File: config.mk
export PLATFORM = ihp-sg13g2
export DESIGN_NAME = cnff_run_encoder
export DESIGN_NICKNAME = d
export VERILOG_FILES = /design/src/rtl/cnff_run_encoder.sv
export SDC_FILE = /design/constraint.sdc
export NUM_CORES = 1
export LEC_CHECK = 0
export ABC_AREA = 1
export BUFFER_PORTS_ARGS = -buffer_cell sg13g2_buf_2
export CAP_MARGIN = 10
export CORE_AREA = 18 18 110 113
export CTS_BUF_LIST = sg13g2_buf_16
export DETAILED_ROUTE_END_ITERATION = 8
export DIE_AREA = 0 0 128 131
export PLACE_DENSITY = 0.82
export SETUP_SLACK_MARGIN = 0.05
export SLEW_MARGIN = 20
export SYNTH_ARGS = -nofsm -noshare
export SYNTH_HDL_FRONTEND = slang
export SYNTH_SLANG_ARGS = --single-unit
File: constraint.sdc
create_clock -name clk -period 1.5 [get_ports clk]
set_input_delay 0.225 -clock clk [delete_from_list [all_inputs] [get_ports clk]]
set_output_delay 0.225 -clock clk [all_outputs]
set_load 0.03 [all_outputs]
File: src/rtl/cnff_run_encoder.sv
// Run-length encoder for the cnff result stream: each maximal run of equal
// bits becomes a {bit, length} record, buffered in a small FWFT FIFO.
module cnff_run_encoder #(
  parameter int LEN_W = 8,
  parameter int DEPTH = 4
) (
  input  logic                     clk,
  input  logic                     rst_n,
  input  logic                     in_bit,
  input  logic                     in_en,
  input  logic                     flush,
  input  logic                     out_ready,
  output logic                     out_valid,
  output logic                     out_bit,
  output logic [LEN_W-1:0]         out_len,
  output logic [$clog2(DEPTH):0]   level,
  output logic                     overflow
);

  localparam int AW = $clog2(DEPTH);
  localparam logic [LEN_W-1:0] MAX = '1;

  typedef enum logic {IDLE, RUN} state_t;

  typedef struct packed {
    logic             b;
    logic [LEN_W-1:0] len;
  } rec_t;

  state_t           state;
  logic             cur_bit;
  logic [LEN_W-1:0] cur_len;

  logic             push_req;
  rec_t             push_rec;

  logic [AW-1:0]    wr_ptr;
  logic [AW-1:0]    rd_ptr;
  logic [AW:0]      count;
  rec_t             mem [DEPTH];

  logic             full;
  logic             pop;
  logic             wr_en;

  // A run closes on flush, on a bit change, or when the length saturates.
  always_comb begin
    // NOTE: every combinational output gets a default first so no path can infer a latch.
    push_req = 1'b0;
    push_rec = '{b: cur_bit, len: cur_len};
    if (state == RUN) begin
      if (flush)
        push_req = 1'b1;
      else if (in_en && ((in_bit != cur_bit) || (cur_len == MAX)))
        push_req = 1'b1;
    end
  end

  // NOTE: sequential state uses non-blocking assignments so every register samples pre-edge values.
  always_ff @(posedge clk or negedge rst_n) begin
    if (!rst_n) begin
      state   <= IDLE;
      cur_bit <= 1'b0;
      cur_len <= '0;
    end else begin
      case (state)
        IDLE: begin
          if (in_en) begin
            cur_bit <= in_bit;
            cur_len <= LEN_W'(1);
            state   <= RUN;
          end
        end
        RUN: begin
          if (in_en) begin
            if (!flush && (in_bit == cur_bit) && (cur_len != MAX)) begin
              cur_len <= cur_len + LEN_W'(1);
            end else begin
              cur_bit <= in_bit;
              cur_len <= LEN_W'(1);
            end
          end else if (flush) begin
            cur_len <= '0;
            state   <= IDLE;
          end
        end
        default: state <= IDLE;
      endcase
    end
  end

  assign full  = (count == (AW+1)'(DEPTH));
  assign pop   = (count != '0) && out_ready;
  // A full FIFO still accepts a push when the head leaves on the same edge.
  assign wr_en = push_req && (!full || pop);

  always_ff @(posedge clk or negedge rst_n) begin
    if (!rst_n) begin
      wr_ptr   <= '0;
      rd_ptr   <= '0;
      count    <= '0;
      overflow <= 1'b0;
    end else begin
      if (wr_en)
        wr_ptr <= wr_ptr + AW'(1);
      if (pop)
        rd_ptr <= rd_ptr + AW'(1);
      case ({wr_en, pop})
        2'b10:   count <= count + (AW+1)'(1);
        2'b01:   count <= count - (AW+1)'(1);
        default: count <= count;
      endcase
      if (push_req && full && !pop)
        overflow <= 1'b1;
    end
  end

  // NOTE: storage is not reset; occupancy is tracked by count and unused entries are never shown.
  always_ff @(posedge clk) begin
    if (wr_en)
      mem[wr_ptr] <= push_rec;
  end

  assign out_valid = (count != '0);
  assign out_bit   = out_valid & mem[rd_ptr].b;
  assign out_len   = out_valid ? mem[rd_ptr].len : '0;
  assign level     = count;

endmodule

# ---- Word-level counts from Yosys, hierarchy flattened
# Memories as Yosys holds them, arrays and structs flattened.
# Cells that the tools add are included.
dict set report op_classes {
  n_addsub 5
  n_eq_ne 11
  n_mux 20
  bitwise_logic 2
  n_reduce_logical 16
}
# op n
set ops {}
lappend ops {{8-bit 2-to-1 mux} 5}
lappend ops {{8-bit one-hot mux with 2 select lines} 1}
lappend ops {{1-bit 2-to-1 mux} 11}
lappend ops {{8-bit by 1-bit adder with 8-bit output, second input constant} 1}
lappend ops {{8-bit equality test, second input constant} 1}
lappend ops {{8-bit inequality test, second input constant} 1}
lappend ops {{1-bit logical AND} 7}
lappend ops {{2-bit inequality test, second input constant} 3}
lappend ops {{3-bit one-hot mux with 2 select lines} 1}
lappend ops {{2-bit by 1-bit adder with 2-bit output, second input constant} 2}
lappend ops {{1-bit one-hot mux with 2 select lines} 2}
lappend ops {{3-bit by 1-bit adder with 3-bit output, second input constant} 1}
lappend ops {{3-bit equality test, second input constant} 1}
lappend ops {{1-bit logical NOT} 3}
lappend ops {{3-bit inequality test, second input constant} 1}
lappend ops {{3-bit AND reduction} 1}
lappend ops {{3-bit nonzero test} 1}
lappend ops {{3-bit by 1-bit subtractor with 3-bit output, second input constant} 1}
lappend ops {{2-bit by 1-bit equality test with 1-bit output, second input constant} 1}
lappend ops {{2-bit equality test, second input constant} 1}
lappend ops {{1-bit logical OR} 2}
lappend ops {{2-bit AND reduction} 1}
lappend ops {{2-bit nonzero test} 1}
lappend ops {{1-bit bitwise AND} 1}
lappend ops {{other kinds (3)} 3}
dict set report word_totals {
  regBits 18
  mem_bits_rw 36
  input_bits 6
  out_inout_bits 14
  elab_cells 62
  memories 1
}
# memory words word_bits read_ports rd_clocked_by_memory_dff wr line
set mem_list {}
lappend mem_list {mem 4 9 1 0 1 40} ;# rec_t mem [DEPTH];

# ---- Logic depth before layout (Yosys ltp)
# Gate-level depths: netlist of run 1.
dict set report depth {
  word_depth 9
  ltp_mapped 11
  mapped_depth_nobuf 9
}

# ---- Worst setup path after synthesis of run 1
# No wires, ideal clock.
dict set report synth_timing {
  path_kind {reg-to-reg}
  startpoint {reg cur_len[0]}
  endpoint {mem mem[2][2] in the netlist's numbering}
  setup_time_ps 127
  arrival_ps 1033
  t_required_ps 1373
  setup_slack_ps 340
  path_stages_with_launch 11
  n_path_buf 2
  synth_period_minus_slack_ps 1160
  cell_sequence {dfrbpq_1 -> nand2_2 -> nor2_2 -> nand3_1 -> nand2_2 -> nand3_1 -> inv_2 -> nand3_1 -> buf_4 -> buf_16 -> o21ai_1}
}
dict set report synth_via {
  elab_chain_cells 9
}
# item line
set synth_rtl {}
lappend synth_rtl {{start: declaration} 32} ;# logic [LEN_W-1:0] cur_len;
lappend synth_rtl {{start signal: assignment} 77} ;# cur_len <= cur_len + LEN_W'(1);
lappend synth_rtl {{8-bit equality test} 54} ;# else if (in_en && ((in_bit != cur_bit) || (cur_len == MAX)))
lappend synth_rtl {{1-bit logical OR} 54}
lappend synth_rtl {{1-bit logical AND} 54}
lappend synth_rtl {{1-bit 2-to-1 mux} 54}
lappend synth_rtl {{1-bit 2-to-1 mux} 52} ;# if (flush)
lappend synth_rtl {{1-bit 2-to-1 mux} 51} ;# if (state == RUN) begin
lappend synth_rtl {{1-bit logical AND} 95} ;# assign wr_en = push_req && (!full || pop);
lappend synth_rtl {{1-bit 2-to-1 mux} 120} ;# if (wr_en)
lappend synth_rtl {{1-bit 2-to-1 mux (not written as such)} 121} ;# mem[wr_ptr] <= push_rec;
lappend synth_rtl {{end: declaration} 40}
# No other way between the ends.

# ---- Final worst setup path of run 1
dict set report layout_timing {
  startpoint {reg cur_len[4]}
  endpoint {mem mem[3][1] in the netlist's numbering}
}
# Same word-level chain as after synthesis.

==> results of run 1 <==
-- through the flow --
stage / hold WS (ns) / cell area (um^2) / util, % / instances
final: 0.233 / 5620 / 67.6 / 378
after global routing: 0.223 / 5620 / 67.6 / 378
after CTS: 0.218 / 5590 / 67.2 / 376
after detailed placement: 0.274 / 5170 / 62.2 / 365
after global placement: 0.274 / 5170 / 62.2 / 365
after floorplan: 0.260 / 5060 / - / 335
-- layout by cell type, fill, tap and decap left out, types with 19 or more instances in the layout --
cell,instances
o21ai_1,50
nand2b_1,19
dfrbpq_1,54
nand2_1,50
buf_1,20
inv_1,34
buf_2,24
a21oi_1,22
tiehi,36
nand3_1,20
-- power breakdown --
part	switching, mW	internal [mW]
clock network	0.411	0.876
logic	0.869	0.491
registers	0.139	2.38
total	1.42	3.75
-- what timing repair did --
item | 4_1_cts | 5_1_grt
gates resized for setup | 1 | 5
setup endpoints to repair | 1 | 18
cloned | 0 | 0
setup buffers | 0 | 2
-- state kept, by name (all words and copies together), names as in the netlist --
register  flops
state         1
cur_bit       1
cur_len       8
overflow      1
level         3
mem          36
wr_ptr        2
rd_ptr        2
-- final cells by class --
class	instances	area, um^2
fill	415	2690
sequential	54	2650
multi-input combinational	199	1740
clock buffer	9	408
timing repair buffer	45	377
tie	36	261
inverter	33	181
clock inverter	2	10.9
-- per-layer routing --
| metal | wire length (um) | GRT usage, % | vias up |
|---|---|---|---|
| Metal1 | - | - | 1134 |
| Metal2 | 4610 | 18.2 | 937 |
| Metal3 | 3360 | 10.5 | 35 |
| Metal4 | 127 | 0 | 0 |
| Metal5 | 0 | 0 | - |
-- worst max-delay path, delay by kind of cell (launching register included) --
kind,cells,cell delay (ns)
flip-flops,1,0.21
AND/OR/NAND/NOR,6,0.61
AO/OA/AOI/OAI,1,0.11
buffers and inverters,2,0.25
-- cells by family after synthesis --
family | after synthesis
compound gates | 72
flops | 54
buf+inv | 46
xor+xnor | 7
other cells | 1
simple gates | 120
-- how the worst min path moves through the flow --
stage,from,end,slack [ns],depth (start not counted)
3_3_place_gp,overflow$_DFFE_PN0P_,overflow$_DFFE_PN0P_,0.27,2
5_1_grt,flush,state$_DFF_PN0_,0.22,2
4_1_cts,flush,state$_DFF_PN0_,0.22,2
3_5_place_dp,rd_ptr[1]$_DFFE_PN0P_,rd_ptr[1]$_DFFE_PN0P_,0.27,1
6_report,flush,state$_DFF_PN0_,0.23,2
2_1_floorplan,rd_ptr[1]$_DFFE_PN0P_,rd_ptr[1]$_DFFE_PN0P_,0.26,1
==> impl_metrics.env, run 1 <==
export IMPL_crit_required_ns=1.53
export IMPL_synth_compound_area_share_pct=13.6
export IMPL_reg2reg_to="mem[3][1]$_DFFE_PP_"
export IMPL_layout_nets=384
export IMPL_taps=0
export IMPL_syn2layout_area_growth_pct=17.1
export IMPL_start_kind="flip-flop"
export IMPL_synth_top_cell_by_area="dfrbpq_1"
export IMPL_ys_flop_type="dfrbpq_1"
export IMPL_crit_path_end="mem[3][1]$_DFFE_PP_"
export IMPL_antenna_found_initial=0
export IMPL_syn_area_per_cell_um2=16.0
export IMPL_dr_pass1_iters=4
export IMPL_finalCritPeriodShare_pct=88.5
export IMPL_cp_cell_sequence="nand2_2 > nor2_2 > nand3_1 > nand2_2 > nand3_1 > inv_2 > nand3_1 > buf_2 > o21ai_1"
export IMPL_grtUsageTotal_pct=6.98
export IMPL_tightest_slew_ns=0.298
export IMPL_yosysWarnings=1
export IMPL_cts_reportedPaths_clkPinSlew_ns=0.02
export IMPL_synth_comb_area_leader="simple AND/OR/NAND/NOR gates"
export IMPL_p_total_mw=5.17
export IMPL_finalClockSkew_ns=0.00240
export IMPL_place_gp_congestion=0.465
export IMPL_synthSimpleGateAreaFrac_pct=20.4
export IMPL_clockRootBuffer="buf_16"
export IMPL_ios=20
export IMPL_grt_ovfl_total=0
export IMPL_maxSlewViolCount=0
export IMPL_setup_viol=0
export IMPL_cts_path_max_buffers=2
export IMPL_yosysMostFrequentCell="dfrbpq_1"
export IMPL_grt_pass1_vias=2089
export IMPL_vias_per_cell=5.57
export IMPL_cap_viol_max_count=0
export IMPL_cts_htree_levels=3
export IMPL_rrSetupSlack_ns=0.17
export IMPL_yosysUniqueCellTypes=22
export IMPL_cts_sinks=54
export IMPL_timing_fmax_ghz=0.754
export IMPL_slowest_delay_ns=0.21
export IMPL_hold_viol_final=0
export IMPL_yosysSeqAreaShare_pct=55.1
export IMPL_place_hpwl_um=6040
export IMPL_p_leak_nw=199
export IMPL_rsz0062_at_grt="no"
export IMPL_initial_utilization_pct=57.7
export IMPL_worstSetupPathType="flip-flop to flip-flop"
export IMPL_cp_startpoint="cur_len[4]$_DFFE_PN0P_"
export IMPL_tns_ns=0
export IMPL_clk_latency_ns=0.16
export IMPL_drc=0
export IMPL_fanout_violations=0
export IMPL_dr_total_vias=2106
export IMPL_worstRegToRegCells=9
export IMPL_timing_rr_start="cur_len[4]$_DFFE_PN0P_"
export IMPL_synth_xor_area_share_pct=2.12
export IMPL_endpoint_kind="flip-flop"
export IMPL_postCtsHoldBufs=0
export IMPL_slew_limit_headroom_pct=88.1
export IMPL_die_area_um2=16800
export IMPL_period_needed_ns=1.33
export IMPL_cts_made_buffers=9
export IMPL_drtIter0Drc=101
export IMPL_num_rows=24
export IMPL_syn_area_um2=4800
export IMPL_synthMuxAreaShare_pct=0
export IMPL_ir_drop_mv=6.08
export IMPL_die_w_um=128
export IMPL_place_ws_ns=0.185
export IMPL_cp_max_fo=8
export IMPL_synth_top_area_share_pct=55.1
export IMPL_synth_seq_cells=54
export IMPL_synthCells=300
export IMPL_run_status="completed"
export IMPL_setup_ws_ns=0.173
export IMPL_power_density_nw_per_um2=919
export IMPL_core_area_um2=8320
export IMPL_hold_class="input pin to flip-flop"
export IMPL_synth_top_cells_by_area="dfrbpq_1 55%, o21ai_1 9.4%, nand2_1 7.6%"
export IMPL_synth_common_cells="54 x dfrbpq_1, 50 x nand2_1, 50 x o21ai_1"
export IMPL_cts_tree="built"
export IMPL_antenna_left=0
export IMPL_critPathSlowestCell="dfrbpq_1"
export IMPL_wl_um=8090
export IMPL_drt_wirelength_per_cell_um=21.4
export IMPL_grt_max_degree=9
export IMPL_grt_pass1_wl_um=12900
export IMPL_chipHeight_um=131
export IMPL_critPathArrivalTime_ns=1.35
export IMPL_drive_gt1_share_pct=10.8
export IMPL_antennaDiodeCount=0
export IMPL_crit_top_cell="nand3_1"
export IMPL_io_buffers=19
(Power assumes the default switching activity.)
==> run 2, diff against run 1 <==
--- a/constraint.sdc
+++ b/constraint.sdc
@@ -3,2 +3,2 @@
 set_output_delay 0.225 -clock clk [all_outputs]
-set_load 0.03 [all_outputs]
+set_load 0.05 [all_outputs]
==> impl_metrics.env, run 2 (synthesis gave the netlist of run 1 again) <==
export IMPL_critPathSlowestCell="buf_1"
export IMPL_clk_latency_ns=0.16
export IMPL_endpoint_kind="output port"
export IMPL_grt_util_metal4_pct=0
export IMPL_postCtsHoldBufs=0
export IMPL_maxSlewViolCount=0
export IMPL_whs_ns=0.233
export IMPL_cts_htree_levels=3
export IMPL_antennaDiodeCount=0
export IMPL_period_needed_ns=1.37
export IMPL_p_leak_nw=200
export IMPL_crit_required_ns=1.27
export IMPL_power_density_nw_per_um2=948
export IMPL_setup_viol=0
export IMPL_mostFrequentLayoutCells="54 x dfrbpq_1, 50 x o21ai_1, 50 x nand2_1, 36 x tiehi, 34 x inv_1"
export IMPL_antenna_left=0
export IMPL_global_route_usage_metal2_pct=18.2
export IMPL_hp_start="flush"
export IMPL_p_total_mw=5.33
export IMPL_swShare_pct=29.7
export IMPL_p_switching_mw=1.58
export IMPL_die_area_um2=16800
export IMPL_crit_path_end="out_len[5]"
export IMPL_chipHeight_um=131
export IMPL_vias_per_cell=5.61
export IMPL_rrSetupSlack_ns=0.17
export IMPL_taps=0
export IMPL_ir_drop_mv=6.06
export IMPL_pwr_share_comb_pct=28.7
export IMPL_cts_sinks=54
export IMPL_cts_made_buffers=9
export IMPL_run_status="completed"
export IMPL_path_delay_family="buffers and inverters"
export IMPL_wl_um=8080
export IMPL_p_clk_share_pct=24.1
export IMPL_cts_reportedPaths_clkPinSlew_ns=0.02
export IMPL_cap_viol_max_count=0
export IMPL_timing_rr_start="cur_len[5]$_DFFE_PN0P_"
export IMPL_drc=0
export IMPL_syn2layout_area_growth_pct=17.1
export IMPL_io_buffers=19
export IMPL_crit_buf_inv=3
export IMPL_clockRootBuffer="buf_16"
export IMPL_fanout_violations=0
export IMPL_grt_pass1_wl_um=12900
export IMPL_cp_startpoint="rd_ptr[1]$_DFFE_PN0P_"
export IMPL_dr_pass1_iters=4
export IMPL_cts_path_max_buffers=2
export IMPL_grt_ovfl_total=0
export IMPL_place_hpwl_um=6040
export IMPL_antenna_found_initial=0
export IMPL_hold_viol_final=0
export IMPL_timing_fmax_ghz=0.730
export IMPL_tightest_slew_ns=0.299
export IMPL_tns_ns=0
export IMPL_reg2reg_to="mem[3][1]$_DFFE_PP_"
export IMPL_drt_wirelength_per_cell_um=21.4
export IMPL_fill_cells=414
export IMPL_ios=20
export IMPL_cts_tree="built"
export IMPL_worstSetupPathType="flip-flop to output port"
export IMPL_cp_cell_sequence="inv_1 > buf_1 > nand3_1 > a21oi_1 > buf_2"
export IMPL_top_usage_layer="Metal2"
export IMPL_grt_pass1_vias=2089
export IMPL_largest_reg_flops=36
export IMPL_rsz0062_at_grt="yes"
export IMPL_finalCritPeriodShare_pct=91.3
export IMPL_setup_ws_ns=0.130
export IMPL_core_area_um2=8320
export IMPL_die_w_um=128
export IMPL_grtUsageTotal_pct=6.98
export IMPL_dr_total_vias=2119
export IMPL_num_rows=24
export IMPL_p_int_mw=3.75
export IMPL_slowest_delay_ns=0.20
export IMPL_cp_max_fo=8
export IMPL_multiInputGateArea_um2=1740
export IMPL_finalClockSkew_ns=0.00224
export IMPL_critPathArrivalTime_ns=1.14
export IMPL_initial_utilization_pct=57.7
export IMPL_use_metal3_pct=10.5
export IMPL_p_seq_share_pct=47.2
export IMPL_drive_gt1_share_pct=10.6
export IMPL_seq_area_um2=2650
export IMPL_drtIter0Drc=90
export IMPL_layout_nets=384
export IMPL_cp_num_cells=5
export IMPL_place_gp_congestion=0.465
export IMPL_final_common_cell="dfrbpq_1"
export IMPL_hold_class="input pin to flip-flop"
export IMPL_slew_limit_headroom_pct=88.1
export IMPL_place_ws_ns=0.185
export IMPL_grt_max_degree=9
export IMPL_worstRegToRegCells=9
export IMPL_start_kind="flip-flop"
export IMPL_regMostFlops="mem"
## run 2: changes by cell type in the layout (fill, tap and decap cells not counted)
cell / delta
buf_1: +1
buf_2: -1
## run 2: worst min path at each step
stage | end | slack, ns | depth (start not counted)
finish | state$_DFF_PN0_ | 0.23 | 2
global route | state$_DFF_PN0_ | 0.22 | 2
CTS | state$_DFF_PN0_ | 0.22 | 2
detailed placement | rd_ptr[1]$_DFFE_PN0P_ | 0.27 | 1
global placement | overflow$_DFFE_PN0P_ | 0.27 | 2
floorplan | rd_ptr[1]$_DFFE_PN0P_ | 0.26 | 1
## run 2: what timing repair did
action                     4_1_cts  5_1_grt
setup buffers                    0        2
resized for setup                1        4
setup endpoints to repair        1       20
cloned                           0        0
## run 2: final cells by class
type,instances,share of cell area [%]
sequential,54,47.0
multi-input combinational,199,30.9
clock buffer,9,7.26
timing repair buffer,45,6.68
tie,36,4.65
inverter,33,3.23
clock inverter,2,0.194
## run 2: metal layers
metal   vias to the layer above  wire length (um)
Metal5                        -                22
Metal4                        4               129
Metal3                       38              3360
Metal2                      943              4560
Metal1                     1134                 -
## run 2: power groups by stage
| stage | clock network (mW) | registers [mW] | logic (mW) |
|---|---|---|---|
| 6_report | 1.29 | 2.52 | 1.53 |
| 5_1_grt | 1.35 | 2.54 | 1.67 |
| 4_1_cts | 1.30 | 2.52 | 1.52 |
| 3_5_place_dp | 0 | 2.53 | 1.51 |
| 3_3_place_gp | 0 | 2.52 | 1.46 |
| 2_1_floorplan | 0 | 2.55 | 1.11 |
## run 2: through the flow
stage	area, um^2	utilization, %	std cells
floorplan	5060	-	335
global route	5620	67.6	378
CTS	5590	67.2	376
detailed placement	5170	62.2	365
finish	5620	67.6	378
global placement	5170	62.2	365
==> run 3, diff against run 2 <==
CORE_AREA = 20 20 112 115   (was 18 18 110 113)
DIE_AREA = 0 0 132 135   (was 0 0 128 131)
==> impl_metrics.env, run 3 (synthesis gave the netlist of run 1 again) <==
export IMPL_crit_buf_inv=3
export IMPL_num_rows=24
export IMPL_grtUsageTotal_pct=6.34
export IMPL_setup_viol=0
export IMPL_fin_util_pct=68.2
export IMPL_slew_limit_headroom_pct=89.4
export IMPL_cts_htree_levels=3
export IMPL_cts_sinks=54
export IMPL_crit_required_ns=1.27
export IMPL_cp_cell_sequence="inv_1 > buf_1 > a21oi_1 > o21ai_1 > a21oi_1 > buf_2"
export IMPL_io_buffers=19
export IMPL_worstSetupPathType="flip-flop to output port"
export IMPL_antennaDiodeCount=0
export IMPL_p_leak_nw=199
export IMPL_drc=0
export IMPL_dr_wl_metal4_um=184
export IMPL_maxSlewViolCount=0
export IMPL_taps=0
export IMPL_run_status="completed"
export IMPL_p_total_mw=5.36
export IMPL_largest_reg_flops=36
export IMPL_vias_per_cell=5.66
export IMPL_wl_metal3_um=3180
export IMPL_finalClockSkew_ns=0.00283
export IMPL_antenna_found_initial=0
export IMPL_grt_pass1_vias=2095
export IMPL_antenna_left=0
export IMPL_grt_max_degree=9
export IMPL_die_area_um2=17800
export IMPL_wl_um=7960
export IMPL_endpoint_kind="output port"
export IMPL_cts_path_max_buffers=2
export IMPL_finalCritPeriodShare_pct=89.8
export IMPL_rsz0062_at_grt="no"
export IMPL_ios=20
export IMPL_initial_utilization_pct=57.7
export IMPL_wl_metal2_um=4590
export IMPL_tns_ns=0
export IMPL_layout_nets=386
export IMPL_cts_made_buffers=9
export IMPL_placedCellCount=363
export IMPL_period_needed_ns=1.35
export IMPL_clk_latency_ns=0.16
export IMPL_final_common_cell="dfrbpq_1"
export IMPL_cts_tree="built"
export IMPL_dr_pass1_iters=4
export IMPL_critPathSlowestCell="dfrbpq_1"
export IMPL_cts_reportedPaths_clkPinSlew_ns=0.02
export IMPL_whs_ns=0.234
export IMPL_postCtsHoldBufs=0
export IMPL_die_w_um=132
export IMPL_slowest_delay_ns=0.21
export IMPL_timing_fmax_ghz=0.742
export IMPL_cp_max_fo=7
export IMPL_drtIter0Drc=138
export IMPL_power_density_nw_per_um2=945
export IMPL_mostFrequentLayoutCells="54 x dfrbpq_1, 50 x o21ai_1, 50 x nand2_1, 36 x tiehi, 34 x inv_1"
export IMPL_chipHeight_um=135
export IMPL_crit_top_cell="a21oi_1"
export IMPL_critPathArrivalTime_ns=1.12
export IMPL_ir_drop_mv=6.76
export IMPL_core_area_um2=8320
export IMPL_regMostFlops="mem"
export IMPL_start_kind="flip-flop"
export IMPL_hold_class="input pin to flip-flop"
export IMPL_syn2layout_area_growth_pct=18.1
export IMPL_clockRootBuffer="buf_16"
export IMPL_cap_viol_max_count=0
export IMPL_tightest_slew_ns=0.266
export IMPL_path_delay_family="buffers and inverters"
export IMPL_fill_cells=395
export IMPL_place_hpwl_um=5970
export IMPL_drive_gt1_share_pct=11.1
export IMPL_final_cells=380
export IMPL_fanout_violations=0
export IMPL_dr_total_vias=2150
export IMPL_hold_viol_final=0
export IMPL_grt_ovfl_total=0
export IMPL_drt_wirelength_per_cell_um=20.9
export IMPL_place_gp_congestion=0.478
export IMPL_grt_pass1_wl_um=12700
-- run 3: changes by cell type in the layout (fill, tap and decap cells not counted), sizes merged --
cell,before,now
buf,54,56
-- run 3: worst paths after layout --
check                                  startpoint                endpoint  slack (ns)  cells after the start
setup / recovery            rd_ptr[0]$_DFFE_PN0P_              out_len[5]        0.15                      6
hold / removal                              flush         state$_DFF_PN0_        0.23                      2
setup reg to reg           cur_len[0]$_DFFE_PN0P_     mem[3][6]$_DFFE_PP_        0.20                      9
hold reg to reg              overflow$_DFFE_PN0P_    overflow$_DFFE_PN0P_        0.28                      2
max in group asynchronous                   rst_n  cur_len[7]$_DFFE_PN0P_        0.95                      2
min in group asynchronous                   rst_n     cur_bit$_DFFE_PN0P_        0.27                      1
-- run 3: per-layer routing --
metal	vias up	track usage [%]	part of all wire, %
Metal5	-	0	0
Metal4	0	0	2.3
Metal3	46	9.39	40
Metal2	961	17.1	58
Metal1	1143	-	-
-- run 3: where the power goes --
part,internal [mW],switching (mW),total (mW)
clock network,0.875,0.395,1.27
logic,0.531,1.04,1.58
registers,2.38,0.136,2.52
-- run 3: layout make-up --
cell class | instances | area, um^2 | share of cell area [%]
Clock inverter | 2 | 10.9 | 0.192
Clock buffer | 9 | 408 | 7.20
Inverter | 33 | 181 | 3.20
Sequential cell | 54 | 2650 | 46.6
Tie cell | 36 | 261 | 4.61
Multi-Input combinational cell | 199 | 1740 | 30.7
Timing Repair Buffer | 47 | 425 | 7.49
-- run 3: metrics by stage --
step / setup WS [ns] / cell area, um^2
5_1_grt: 0.0875 / 5670
2_1_floorplan: 0.242 / 5060
3_3_place_gp: 0.234 / 5190
4_1_cts: 0.0533 / 5610
3_5_place_dp: 0.172 / 5190
6_report: 0.153 / 5670
-- run 3: repair_timing --
item / in CTS / in global routing
gates resized for setup: 0 / 2
setup buffers: 0 / 6
setup endpoints to repair: 0 / 12
